### src/rtl/pipelined_barrel_shifter.sv
// Pipelined barrel shifter: rotate, logical and arithmetic shifts in either
// direction. A tag travels with each operation. Valid/ready handshakes are
// provided on both sides, and the whole pipe stalls at once.
//
// Ports:
//   clk, rst_n          clock (rising edge), asynchronous active-low reset
//   in_valid/in_ready   input handshake; in_ready = !(out_valid && !out_ready)
//   in_data  [WIDTH]    operand
//   in_amnt  [SHW]      shift amount, 0..WIDTH-1
//   in_dir              0 = right, 1 = left
//   in_mode  [2]        00 logical, 01 arithmetic, 1x rotate
//   in_tag   [TAG_W]    sideband tag, returned unmodified
//   out_valid/out_ready output handshake
//   out_data [WIDTH]    shifted result (registered)
//   out_tag  [TAG_W]    tag of the result (registered)
module pipelined_barrel_shifter #(
  parameter int unsigned WIDTH     = 32,
  parameter int unsigned SHW       = $clog2(WIDTH),
  parameter int unsigned REG_EVERY = 1,
  parameter int unsigned TAG_W     = 4
) (
  input  logic             clk,
  input  logic             rst_n,
  input  logic             in_valid,
  output logic             in_ready,
  input  logic [WIDTH-1:0] in_data,
  input  logic [SHW-1:0]   in_amnt,
  input  logic             in_dir,
  input  logic [1:0]       in_mode,
  input  logic [TAG_W-1:0] in_tag,
  output logic             out_valid,
  input  logic             out_ready,
  output logic [WIDTH-1:0] out_data,
  output logic [TAG_W-1:0] out_tag
);

  localparam int unsigned NREG = (SHW + REG_EVERY - 1) / REG_EVERY;

  logic stall;

  // One mux stage: shift by the constant sh according to direction and mode.
  function automatic logic [WIDTH-1:0] shift_stage(
    input logic [WIDTH-1:0] x,
    input int unsigned      sh,
    input logic             left,
    input logic [1:0]       mode,
    input logic             sign
  );
    logic [WIDTH-1:0] res;
    res = x;
    if (mode[1]) begin
      res = left ? ((x << sh) | (x >> (WIDTH - sh)))
                 : ((x >> sh) | (x << (WIDTH - sh)));
    end else if (left) begin
      res = x << sh;
    end else if (mode[0]) begin
      // Arithmetic right: vacated MSBs take the original operand sign.
      res = (x >> sh) | (~({WIDTH{1'b1}} >> sh) & {WIDTH{sign}});
    end else begin
      res = x >> sh;
    end
    return res;
  endfunction

  // Global stall: any held result freezes every register in the pipe.
  assign stall    = out_valid && !out_ready;
  assign in_ready = !stall;

  // Segment s holds mux stages [LO, HI) followed by one pipeline register.
  for (genvar s = 0; s < NREG; s++) begin : g_seg
    localparam int unsigned LO = s * REG_EVERY;
    localparam int unsigned HI = ((s + 1) * REG_EVERY < SHW) ? (s + 1) * REG_EVERY : SHW;
    localparam int unsigned NS = HI - LO;
    localparam int unsigned NA = SHW - LO;

    logic [WIDTH-1:0] d_in;
    logic [NA-1:0]    a_in;
    logic             dir_in;
    logic [1:0]       mode_in;
    logic             sign_in;
    logic [TAG_W-1:0] tag_in;
    logic             valid_in;
    logic [WIDTH-1:0] chain [NS+1];

    logic [WIDTH-1:0] r_data;
    logic [TAG_W-1:0] r_tag;
    logic             r_valid;

    // Segment source: the input ports, or the previous pipeline register.
    if (s == 0) begin : g_src
      assign d_in     = in_data;
      assign a_in     = in_amnt;
      assign dir_in   = in_dir;
      assign mode_in  = in_mode;
      assign sign_in  = in_data[WIDTH-1];
      assign tag_in   = in_tag;
      assign valid_in = in_valid && in_ready;
    end else begin : g_src
      assign d_in     = g_seg[s-1].r_data;
      assign a_in     = g_seg[s-1].g_ctl.r_amnt;
      assign dir_in   = g_seg[s-1].g_ctl.r_dir;
      assign mode_in  = g_seg[s-1].g_ctl.r_mode;
      assign sign_in  = g_seg[s-1].g_ctl.r_sign;
      assign tag_in   = g_seg[s-1].r_tag;
      assign valid_in = g_seg[s-1].r_valid;
    end

    assign chain[0] = d_in;

    // Stage k = LO + j shifts by 2^k when its amount bit is set.
    for (genvar j = 0; j < NS; j++) begin : g_stage
      assign chain[j+1] = a_in[j]
                        ? shift_stage(chain[j], (1 << (LO + j)), dir_in, mode_in, sign_in)
                        : chain[j];
    end

    // Data, tag and valid register for this segment.
    always_ff @(posedge clk or negedge rst_n) begin
      if (!rst_n) begin
        r_valid <= 1'b0;
        r_data  <= '0;
        r_tag   <= '0;
      end else if (!stall) begin
        r_valid <= valid_in;
        r_data  <= chain[NS];
        r_tag   <= tag_in;
      end
    end

    // Control for later stages; the final segment has none left to carry.
    if (s < NREG - 1) begin : g_ctl
      logic [NA-NS-1:0] r_amnt;
      logic             r_dir;
      logic [1:0]       r_mode;
      logic             r_sign;

      always_ff @(posedge clk or negedge rst_n) begin
        if (!rst_n) begin
          r_amnt <= '0;
          r_dir  <= 1'b0;
          r_mode <= 2'b00;
          r_sign <= 1'b0;
        end else if (!stall) begin
          r_amnt <= a_in[NA-1:NS];
          r_dir  <= dir_in;
          r_mode <= mode_in;
          r_sign <= sign_in;
        end
      end
    end
  end

  // The final register drives the outputs directly.
  assign out_valid = g_seg[NREG-1].r_valid;
  assign out_data  = g_seg[NREG-1].r_data;
  assign out_tag   = g_seg[NREG-1].r_tag;

endmodule

### config.mk
export PLATFORM = ihp-sg13g2
export DESIGN_NAME = pipelined_barrel_shifter
export DESIGN_NICKNAME = d
export VERILOG_FILES = /design/src/rtl/pipelined_barrel_shifter.sv
export SDC_FILE = /design/constraint.sdc
export NUM_CORES = 1
export LEC_CHECK = 0
export ABC_CLOCK_PERIOD_IN_PS = 1200
export BUFFER_PORTS_ARGS = -buffer_cell sg13g2_buf_2
export CAP_MARGIN = 10
export CORE_MARGIN = 20
export CORE_UTILIZATION = 60
export CTS_BUF_LIST = sg13g2_buf_16
export DETAILED_ROUTE_END_ITERATION = 8
export PLACE_DENSITY = 0.85
export SLEW_MARGIN = 20
export SYNTH_ARGS = -nofsm -noshare
export SYNTH_HDL_FRONTEND = slang
export SYNTH_SLANG_ARGS = --single-unit
### constraint.sdc
create_clock -name clk -period 1.2 [get_ports clk]
set_input_delay 0.06 -clock clk [delete_from_list [all_inputs] [get_ports clk]]
set_output_delay 0.06 -clock clk [all_outputs]
set_load 0.01 [all_outputs]
# Yosys cells after proc, flatten, opt, wreduce, memory -nomap -nowiden
# Cells that the tools add are included.
# word_totals
out_inout_bits	38
ff_bits	211
word_cells	73
# op_classes
reduce_logical	4
n_bitwise	14
n_mux	24
# op_table
operator	count
32-bit 2-to-1 mux	24
16-bit by 32-bit bitwise OR with 32-bit output	2
24-bit by 32-bit bitwise OR with 32-bit output	2
28-bit by 32-bit bitwise OR with 32-bit output	2
30-bit by 32-bit bitwise OR with 32-bit output	2
31-bit by 32-bit bitwise OR with 32-bit output	2
32-bit by 1-bit bitwise OR with 32-bit output	1
32-bit by 2-bit bitwise OR with 32-bit output	1
32-bit by 4-bit bitwise OR with 32-bit output	1
32-bit by 8-bit bitwise OR with 32-bit output	1
1-bit logical AND	2
1-bit logical NOT	2

# Longest topological paths before layout
# Gate-level depths: netlist (run 1).
# logic_depth
ltp_word	5
mapped_depth	6
ltp_nobuf	4

# Least setup slack after synthesis (run 1)
# OpenSTA, ideal clock, no wires.
# synth_timing
path_type	register to register
start	reg g_seg[4].r_valid (netlist: out_valid)
end	reg g_seg[4].r_data[16] (netlist: out_data[16])
stages_incl_launch_ff	7
period_less_slack_ns	0.849
path_slack_ns	0.351
setup_ns	0.138
arrival_ns	0.711
path_cell_list	dfrbpq_1 nor2b_2 buf_8 buf_16 buf_16 a21oi_2 a221oi_1
# synth_between
elab_chain_len	1
# synth_rtl
item	line_no	source
start: declaration	87	logic r_valid;
start signal: assignment	124	r_valid <= valid_in;
1-bit logical AND	66	assign stall = out_valid && !out_ready;
end signal: assignment	125	r_data <= chain[NS];
end: declaration	85	logic [WIDTH-1:0] r_data;
# Every way passes these cells.
# A chain may end at the register's enable or synchronous reset.

# Worst setup path after layout (run 1)
# layout_timing
start	reg g_seg[4].r_valid (netlist: out_valid)
end	reg g_seg[4].r_data[25] (netlist: out_data[25])
# Same word-level chain as after synthesis.

==> flow_summary_export.csv, run 1 <==
group,metric,value,unit
clock_network,cts_max_level,2,
global_routing,grt_pass1_vias,9181,
clock_network,cts_sinks,211,
sta,min_period,1090,ps
clock_network,cts_made_buffers,32,
clock_network,cts_tree,"done",
sta,whs,16.2,ps
min_path,hp-class,"in2reg",
critical_path,cp-end-kind,"flop",
critical_path,path_cells,"nor2b_2, buf_8, buf_8, buf_4, buf_4, a21oi_2, a221oi_1",
global_routing,overflow,0,
logic_synthesis,synth_cells,1142,
die,core,0.0338,mm²
drt,wl_per_cell,27.3,µm
power,sw_frac_of_total,0.274,
drt,drt_wl_total,37500,µm
power,p_per_area,1310,mW/mm²
power,power.leakage,0.838,µW
critical_path,crit_slowest_cell,"dfrbpq_1",
logic_synthesis,syn_area,0.0209,mm²
sta,setup_violations,0,
power,irDropWorstVdd,13.9,mV
clock_network,cts_max_path_buffers,3,
sta,skew,4.33,ps
logic_synthesis,yosys_warnings,1,
drt,drtAntennaViolNets,0,
drt,drcViolationCount,0,
sta,final-max-slew-violation-count,0,
cells_and_area,finalNonFillerCells,1376,
logic_synthesis,postSynthAreaPerCell,18.3,µm²
clock_network,clockRootBuffer,"buf_16",
cells_and_area,area_growth_syn_to_layout,12.8,%
die,row_count,48,
die,die-area,0.0513,mm²
sta,worst_slew_pin_slew,317,ps
power,p_int,22500,µW
flow_run,maxCapViolCount,0,
power,power_frac_comb,0.287,
drt,drt_iter0_markers,810,
sta,drv_fanout,0,
place,place_congestion,0.531,
clock_network,clkSlewWorstSetupHoldPaths,20,ps
global_routing,grt_usage,0.0952,
cells_and_area,multi_input_area,0.00855,mm²
die,num_io_pins,86,
sta,rsz0062_at_grt,"no",
sta,max_freq,0.915,GHz
die,die_x,227,µm
critical_path,critPathMaxFanout,8,
cells_and_area,stdcell_area,0.0236,mm²
power,p_clk_frac,0.198,
logic_synthesis,syn-num-nets,1190,
critical_path,setup.worst_path.class,"reg2reg",
cells_and_area,final.fill_count,1442,
global_routing,grt_max_degree,9,
drt,via_count,9378,
sta,tns,0,ps
cells_and_area,final_cell_mix,"211 x dfrbpq_1, 205 x o21ai_1, 148 x buf_1, 141 x mux2_1, 121 x nand2_1",
power,finalPower,30900,µW
drt,via_per_inst,6.82,
cells_and_area,seq_area,0.0103,mm²
critical_path,crit_required,1300,ps
cells_and_area,diodes,0,
global_routing,grt_antenna_before_repair,0,
die,die_h,227,µm
critical_path,cp_slowest_stage_delay,180,ps
outcome,status,"completed",
clock_network,clk_latency,250,ps
power,seqPwrFrac,0.516,
critical_path,critPathLaunchType,"flop",
critical_path,arrival,1190,ps
logic_synthesis,ys_seq_elements,211,
sta,fin_crit_sh,0.911,
sta,relSlewSlack,0.873,
cells_and_area,drive_gt1_frac,0.148,
drt,dr.pass1.iters,5,
place,post-place-cells,1337,
power,power.switching,8460,µW
place,placed_cell_area,0.0219,mm²
logic_synthesis,yosysSeqAreaShare,0.495,
logic_synthesis,synth_cell_types,25,
sta,final_hold_viol_count,0,
die,start_util,0.618,
die,tapCellCount,0,
place,io_buffers,85,
cells_and_area,layout_commonest_cell,"dfrbpq_1",
cells_and_area,nets,1424,
global_routing,grt_pass1_wl,59400,µm
place,hpwl,28300,µm
## per-layer routing
layer | global-route usage | vias up | wire (µm) | share of wire
Metal5 | 0 | - | 1 | 0.000027
Metal4 | 0.00420 | 2 | 2260 | 0.060
Metal3 | 0.137 | 373 | 15400 | 0.41
Metal2 | 0.253 | 4332 | 19900 | 0.53
Metal1 | - | 4671 | - | -
## repair_timing
action / 4_1_cts / 5_1_grt
hold buffers: 5 / 0
resized for setup: 3 / 2
pin swaps: 0 / 1
setup buffers: 0 / 0
setup endpoints to repair: 8 / 5
hold endpoints to repair: 5 / 0
## logic make-up (layout without fill, tap and decap cells)
| logic type | count (synthesis) | in the layout | synth area share |
|---|---|---|---|
| AOI/OAI and AO/OA | 346 | 346 | 0.171 |
| DFF | 211 | 211 | 0.495 |
| muxes | 141 | 141 | 0.122 |
| buffers and inverters | 154 | 388 | 0.0957 |
| and+or+nand+nor | 290 | 290 | 0.115 |
## area by class of cell
type                       count  area share
multi-input combinational    777       0.363
inverter                      55      0.0136
sequential                   211       0.439
clock buffer                  34      0.0654
timing repair buffer         299       0.119
## worst paths after layout
kind	startpoint	endpoint	slack, ps	cells after the start
max	out_valid$_DFFE_PN0N_	out_data[25]$_DFFE_PN0N_	110	7
min	in_tag[2]	g_seg[0].r_tag[2]$_DFFE_PN0N_	20	2
max reg2reg	out_valid$_DFFE_PN0N_	out_data[25]$_DFFE_PN0N_	110	7
min reg2reg	g_seg[2].g_ctl.r_amnt[1]$_DFFE_PN0N_	g_seg[3].g_ctl.r_amnt$_DFFE_PN0N_	280	2
max in group asynchronous	rst_n	g_seg[1].r_tag[2]$_DFFE_PN0N_	590	4
min in group asynchronous	rst_n	out_data[27]$_DFFE_PN0N_	240	2
## per-stage QoR
step	utilization	setup WS (ps)
after floorplan	-	351
after global placement	0.649	152
after detailed placement	0.649	-20.5
after CTS	0.697	56.0
after global routing	0.697	3.00
final	0.697	107
## critical path, delay by kind of cell (launching register included)
kind | cells | cell delay (ps)
flops | 1 | 180
buf+inv | 4 | 430
compound gates | 2 | 170
simple gates | 1 | 170
## state kept, by name (all words and copies together), names as in the netlist
name,flops
g_seg.g_ctl.r_amnt,10
g_seg.g_ctl.r_dir,4
g_seg.g_ctl.r_mode,8
g_seg.g_ctl.r_sign,4
g_seg.r_data,128
g_seg.r_tag,16
g_seg.r_valid,4
out_data,32
out_tag,4
out_valid,1
## power by group through the flow
stage	combinational, µW	sequential (µW)	clock, µW
after global routing	9710	16200	6400
after CTS	8800	15900	6150
after detailed placement	8630	16000	0
after floorplan	6960	15200	0
after global placement	8350	15900	0
final	8860	15900	6110
## synthesized netlist by cell type
cell,n,area share
a221oi_1,59,0.041
buf_4,20,0.014
a21oi_2,17,0.012
nor2b_2,1,0.00061
inv_4,3,0.0016
mux2_1,141,0.12
or2_1,69,0.030
and3_1,1,0.00061
nor2b_1,34,0.015
and2_1,7,0.0030
nand3_1,18,0.0078
buf_1,3,0.0010
buf_8,39,0.044
o21ai_1,205,0.089
nand2_1,121,0.042
buf_2,34,0.015
a21oi_1,49,0.021
nand2b_1,5,0.0022
dfrbpq_1,211,0.49
a22oi_1,16,0.0083
buf_16,3,0.0065
inv_2,3,0.0010
inv_1,49,0.013
nor2_1,4,0.0014
nor3_1,30,0.013
Power figures use the tool's default switching activity.
==> run 2, diff against run 1 <==
Settings changed: ABC_AREA set to 1.
==> flow_summary_export.csv, run 2 <==
group,metric,value,unit
outcome,status,"completed",
sta,whs,19.9,ps
die,start_util,0.618,
cells_and_area,multi_input_area,0.00828,mm²
cells_and_area,seq_area,0.0103,mm²
place,io_buffers,85,
sta,relSlewSlack,0.881,
die,die_h,230,µm
critical_path,critical_path.top_delay_family,"buffers and inverters",
cells_and_area,final_util,0.680,
drt,drtAntennaViolNets,0,
cells_and_area,nets,1730,
cells_and_area,regMostFlops,"g_seg.r_data",
clock_network,cts_sinks,211,
drt,drcViolationCount,0,
global_routing,grt_usage,0.102,
cells_and_area,final_cell_mix,"386 x nand2_1, 211 x dfrbpq_1, 184 x a21oi_1, 174 x inv_1, 169 x buf_1",
sta,skew,4.66,ps
drt,via_per_inst,6.44,
drt,via_count,10830,
logic_synthesis,postSynthAreaPerCell,15.0,µm²
drt,drt_wl_total,41300,µm
logic_synthesis,synthMostInstantiatedCell,"nand2_1",
logic_synthesis,synth_common_cells,"386 x nand2_1, 211 x dfrbpq_1, 184 x a21oi_1, 174 x inv_1, 135 x nand3_1",
sta,min_period,1130,ps
die,die_x,230,µm
critical_path,cp-startpoint,"out_valid$_DFFE_PN0N_",
logic_synthesis,synth_top_area_frac,0.477,
global_routing,grt_pass1_vias,10335,
clock_network,cts_max_level,2,
die,num_io_pins,86,
logic_synthesis,yosys.area.top_type,"dfrbpq_1",
critical_path,crit_slowest_cell,"nor2b_2",
die,tapCellCount,0,
sta,drv_fanout,0,
clock_network,clk_latency,250,ps
power,irDropWorstVdd,57.9,mV
drt,metal2_length,20500,µm
cells_and_area,final.fill_count,1686,
place,hpwl,31900,µm
drt,dr.pass1.iters,5,
critical_path,critPathMostFrequentCell,"buf_1",
flow_run,maxCapViolCount,0,
critical_path,crit_required,1320,ps
global_routing,grt_max_degree,9,
power,p_per_area,1280,mW/mm²
die,row_count,49,
critical_path,setup.worst_path.class,"reg2reg",
critical_path,critPathLaunchType,"flop",
sta,max_freq,0.886,GHz
drt,wl_per_cell,24.6,µm
clock_network,post-cts-setup-buffers,0,
logic_synthesis,syn-num-nets,1498,
global_routing,grt_pass1_wl,64500,µm
power,power.leakage,0.860,µW
sta,worst_slew_pin_slew,297,ps
critical_path,critPathMaxFanout,8,
min_path,hp-class,"in2reg",
logic_synthesis,synth_area_leaders,"dfrbpq_1 48%, nand2_1 13%, a21oi_1 7.7%",
cells_and_area,largest_reg_flops,128,
critical_path,path_cells,"nor2b_2, buf_2, buf_1, buf_1, nor2_1, a21oi_1",
min_path,min_from,"in_amnt[1]",
clock_network,clkSlewWorstSetupHoldPaths,20,ps
cells_and_area,diodes,0,
global_routing,grt_antenna_before_repair,0,
logic_synthesis,syn_area,0.0217,mm²
clock_network,cts_made_buffers,32,
cells_and_area,drive_gt1_frac,0.110,
logic_synthesis,yosysSeqAreaShare,0.477,
clock_network,clockRootBuffer,"buf_16",
drt,route.metal3.wl,17300,µm
logic_synthesis,synth_cell_types,23,
sta,tns,0,ps
place,place_congestion,0.539,
clock_network,cts_tree,"done",
sta,fin_crit_sh,0.940,
cells_and_area,layout_commonest_cell,"nand2_1",
die,core,0.0351,mm²
sta,setup_violations,0,
drt,routed-wl-metal4,3530,µm
die,die-area,0.0530,mm²
critical_path,r2r_start,"out_valid$_DFFE_PN0N_",
logic_synthesis,synth_cells,1450,
critical_path,cp-end-kind,"flop",
clock_network,cts_max_path_buffers,3,
logic_synthesis,ys.flop_type,"dfrbpq_1",
critical_path,crit_buf_inv,3,
logic_synthesis,yosys_warnings,1,
cells_and_area,area_growth_syn_to_layout,10.1,%
drt,drt_iter0_markers,764,
sta,final-max-slew-violation-count,0,
logic_synthesis,ys_seq_elements,211,
critical_path,arrival,1250,ps
global_routing,overflow,0,
critical_path,cp_slowest_stage_delay,200,ps
sta,final_hold_viol_count,0,
## run 2: cell count changes after synthesis, sizes merged, moves of 7 or more
cell	previous run	this run
nand2	121	392
o21ai	205	39
inv	55	184
a21oi	66	185
mux2	141	22
nand3	18	135
a22oi	16	113
or2	69	0
a221oi	59	0
nor3	30	0
nor2	4	21
buf	99	109
and2	7	0
## run 2: kinds of logic after synthesis
kind of cell           after synthesis  share of synthesized area
flip-flops                         211                      0.477
buffers and inverters              293                      0.142
multiplexers                        22                     0.0184
AO/OA/AOI/OAI                      337                      0.151
AND/OR/NAND/NOR                    587                      0.213
## run 2: timing repair
item,4_1_cts,5_1_grt
resized for setup,0,1
setup endpoints to repair,0,1
hold buffers,8,0
endpoints found under the hold margin,8,0
## run 2: layer usage
layer | share of wire | track usage
Metal5 | 0 | 0
Metal4 | 0.085 | 0.00883
Metal3 | 0.42 | 0.152
Metal2 | 0.50 | 0.260
## run 2: power breakdown
part / total, µW / internal, µW / switching [µW]
combinational: 9110 / 3530 / 5580
sequential: 15300 / 13800 / 1440
clock: 6130 / 4120 / 2020
## run 2: final timing paths
| kind | to | slack, ps | cells after the start |
|---|---|---|---|
| worst max register to register | g_seg[3].r_valid$_DFFE_PN0N_ | 70 | 6 |
| worst max-delay path | g_seg[3].r_valid$_DFFE_PN0N_ | 70 | 6 |
| max in group asynchronous | out_tag[0]$_DFFE_PN0N_ | 630 | 3 |
| min in group asynchronous | g_seg[0].r_tag[2]$_DFFE_PN0N_ | 70 | 1 |
| worst min register to register | g_seg[2].g_ctl.r_amnt[1]$_DFFE_PN0N_ | 290 | 2 |
| worst min-delay path | g_seg[0].g_ctl.r_amnt[0]$_DFFE_PN0N_ | 20 | 3 |
## run 2: layout make-up
type,instances,area share
inverter,184,0.0444
clock buffer,34,0.0646
timing repair buffer,307,0.111
multi-input combinational,946,0.347
sequential,211,0.433
## run 2: per-stage QoR
stage                     instances  setup WS [ps]  cell area (µm²)  power (µW)
after floorplan                1450            362            21700       22000
final                          1682           71.4            23900       30500
after detailed placement       1640            151            22200       24100
after global placement         1640            189            22200       23800
after CTS                      1682           92.1            23900       30400
after global routing           1682          -6.84            23900       32000
## run 2: tightest hold or removal path: stages
cell     delay, ps
buf_2           60
nor2_1          40
a21oi_1         50
==> run 3, diff against run 2 <==
Settings changed: ABC_CLOCK_PERIOD_IN_PS 1200 to 900, CORE_UTILIZATION 60 to 55, PLACE_DENSITY 0.85 to 0.82.
Clock period 1.2 ns to 0.9 ns, I/O delays scaled along.
==> flow_summary_export.csv, run 3 (synthesis results as in run 2) <==
group,metric,value,unit
clock_network,clockRootBuffer,"buf_16",
critical_path,crit_buf_inv,5,
power,irDropWorstVdd,48.2,mV
critical_path,ff2ff_path_depth,8,
sta,worst_slack,-143,ps
min_path,min_delay_path_depth,3,
clock_network,clk_latency,250,ps
cells_and_area,final_cell_mix,"337 x nand2_1, 210 x dfrbpq_1, 173 x inv_1, 139 x a21oi_1, 139 x buf_2",
clock_network,cts_max_path_buffers,3,
place,hpwl,33300,µm
cells_and_area,diodes,0,
critical_path,critPathLaunchType,"flop",
sta,rsz0062_at_grt,"yes",
die,num_io_pins,86,
min_path,hp-class,"in2reg",
clock_network,cts_sinks,211,
clock_network,cts_max_level,2,
global_routing,grt_max_degree,9,
drt,drt_wl_total,46600,µm
sta,fin_crit_sh,1.16,
drt,dr.pass1.iters,6,
critical_path,critical_path.top_delay_family,"buffers and inverters",
drt,via_count,11343,
die,core,0.0382,mm²
die,tapCellCount,0,
die,die-area,0.0569,mm²
sta,final-max-slew-violation-count,0,
critical_path,critPathMostFrequentCell,"buf_16",
place,io_buffers,85,
critical_path,crit_required,1010,ps
die,die_x,239,µm
cells_and_area,regMostFlops,"g_seg.r_data",
cells_and_area,largest_reg_flops,128,
place,dp_slack,-223,ps
global_routing,grt_pass1_wl,67800,µm
cells_and_area,drive_gt1_frac,0.225,
global_routing,grt_pass1_vias,10640,
critical_path,rrSetupSlack,-140,ps
power,p_per_area,1660,mW/mm²
sta,relSlewSlack,0.912,
drt,drtAntennaViolNets,0,
flow_run,maxCapViolCount,0,
critical_path,critPathMaxFanout,7,
sta,drv_fanout,0,
die,die_h,239,µm
critical_path,cp_slowest_stage_delay,180,ps
drt,drcViolationCount,0,
min_path,worst_hold_path.endpoint,"g_seg[0].r_data[5]$_DFFE_PN0N_",
cells_and_area,area_growth_syn_to_layout,24.5,%
drt,via_per_inst,6.52,
sta,final_hold_viol_count,0,
sta,min_period,1040,ps
global_routing,overflow,0,
critical_path,path_cells,"nor2b_2, buf_8, buf_16, buf_16, buf_16, buf_1, a21oi_1, a22oi_1",
min_path,min_from,"in_data[5]",
die,row_count,51,
clock_network,cts_tree,"done",
sta,setup_violations,188,
critical_path,setup.worst_path.class,"reg2reg",
drt,wl_per_cell,26.8,µm
sta,worst_slew_pin_slew,222,ps
critical_path,r2r_end,"g_seg[3].r_data[22]$_DFFE_PN0N_",
critical_path,r2r_start,"out_valid$_DFFE_PN0N_",
critical_path,cp-end-kind,"flop",
critical_path,crit_slowest_cell,"dfrbpq_2",
sta,max_freq,0.959,GHz
cells_and_area,final.fill_count,1604,
outcome,violations,"negative setup slack",
clock_network,cts_made_buffers,32,
clock_network,clkSlewWorstSetupHoldPaths,30,ps
global_routing,grt_antenna_before_repair,0,
power,power.leakage,0.975,µW
cells_and_area,final_util,0.707,
drt,drt_iter0_markers,873,
critical_path,arrival,1150,ps
global_routing,grt_usage,0.0978,
place,place_congestion,0.598,
cells_and_area,layout_commonest_cell,"nand2_1",
die,start_util,0.567,
outcome,status,"complete, but fails checks",
cells_and_area,nets,1789,
sta,skew,5.15,ps
-- run 3: how the worst max path moves through the flow --
stage	depth (start not counted)	to	from
after floorplan	5	out_tag[3]$_DFFE_PN0N_	out_valid$_DFFE_PN0N_
after global placement	6	g_seg[1].r_data[15]$_DFFE_PN0N_	out_valid$_DFFE_PN0N_
after detailed placement	7	g_seg[1].r_data[28]$_DFFE_PN0N_	out_valid$_DFFE_PN0N_
after CTS	8	g_seg[3].r_data[18]$_DFFE_PN0N_	out_valid$_DFFE_PN0N_
after global routing	8	g_seg[3].r_data[22]$_DFFE_PN0N_	out_valid$_DFFE_PN0N_
final	8	g_seg[3].r_data[22]$_DFFE_PN0N_	out_valid$_DFFE_PN0N_
-- run 3: what timing repair did --
| action | CTS | global route |
|---|---|---|
| endpoints found under the hold margin | 20 | 0 |
| setup buffers | 6 | 19 |
| endpoints found under the setup margin | 164 | 204 |
| resized for setup | 101 | 154 |
| hold buffers | 20 | 0 |
| pin swaps | 14 | 58 |
-- run 3: layout make-up --
type                            count  area, µm²  area share
Sequential cell                   211      10300       0.383
Inverter                          184       1090      0.0404
Multi-Input combinational cell    946       8710       0.323
Timing Repair Buffer              366       5320       0.197
Clock buffer                       34       1540      0.0571
-- run 3: stage by stage --
| stage | hold slack, ps | setup TNS [ps] | power, µW | instance area, µm² | cells |
|---|---|---|---|---|---|
| 2_1_floorplan | 142 | 0 | 29300 | 21700 | 1450 |
| 6_report | 12.8 | -10090 | 44800 | 27000 | 1741 |
| 5_1_grt | 3.98 | -17360 | 46800 | 27000 | 1741 |
| 3_5_place_dp | 239 | -8700 | 33100 | 22900 | 1665 |
| 3_3_place_gp | 239 | -538 | 32500 | 22900 | 1660 |
| 4_1_cts | 0.164 | -1910 | 42300 | 25600 | 1725 |
-- run 3: worst reg2reg max path: cells and delay by family (launching register included) --
kind                   cells  stage delay, ps
buffers and inverters      5             430
AO/OA/AOI/OAI              2             150
flip-flops                 1             180
AND/OR/NAND/NOR            1             140
-- run 3: routing by layer --
metal	routed length, µm	vias to the layer above	track usage
Metal1	-	5535	-
Metal2	23800	5186	0.249
Metal5	25	-	0
Metal3	18500	617	0.142
Metal4	4290	5	0.0125
-- run 3: where the power goes --
part	switching, µW	internal [µW]
combinational	8800	7280
clock	2740	5490
sequential	2020	18500
total	13600	31200
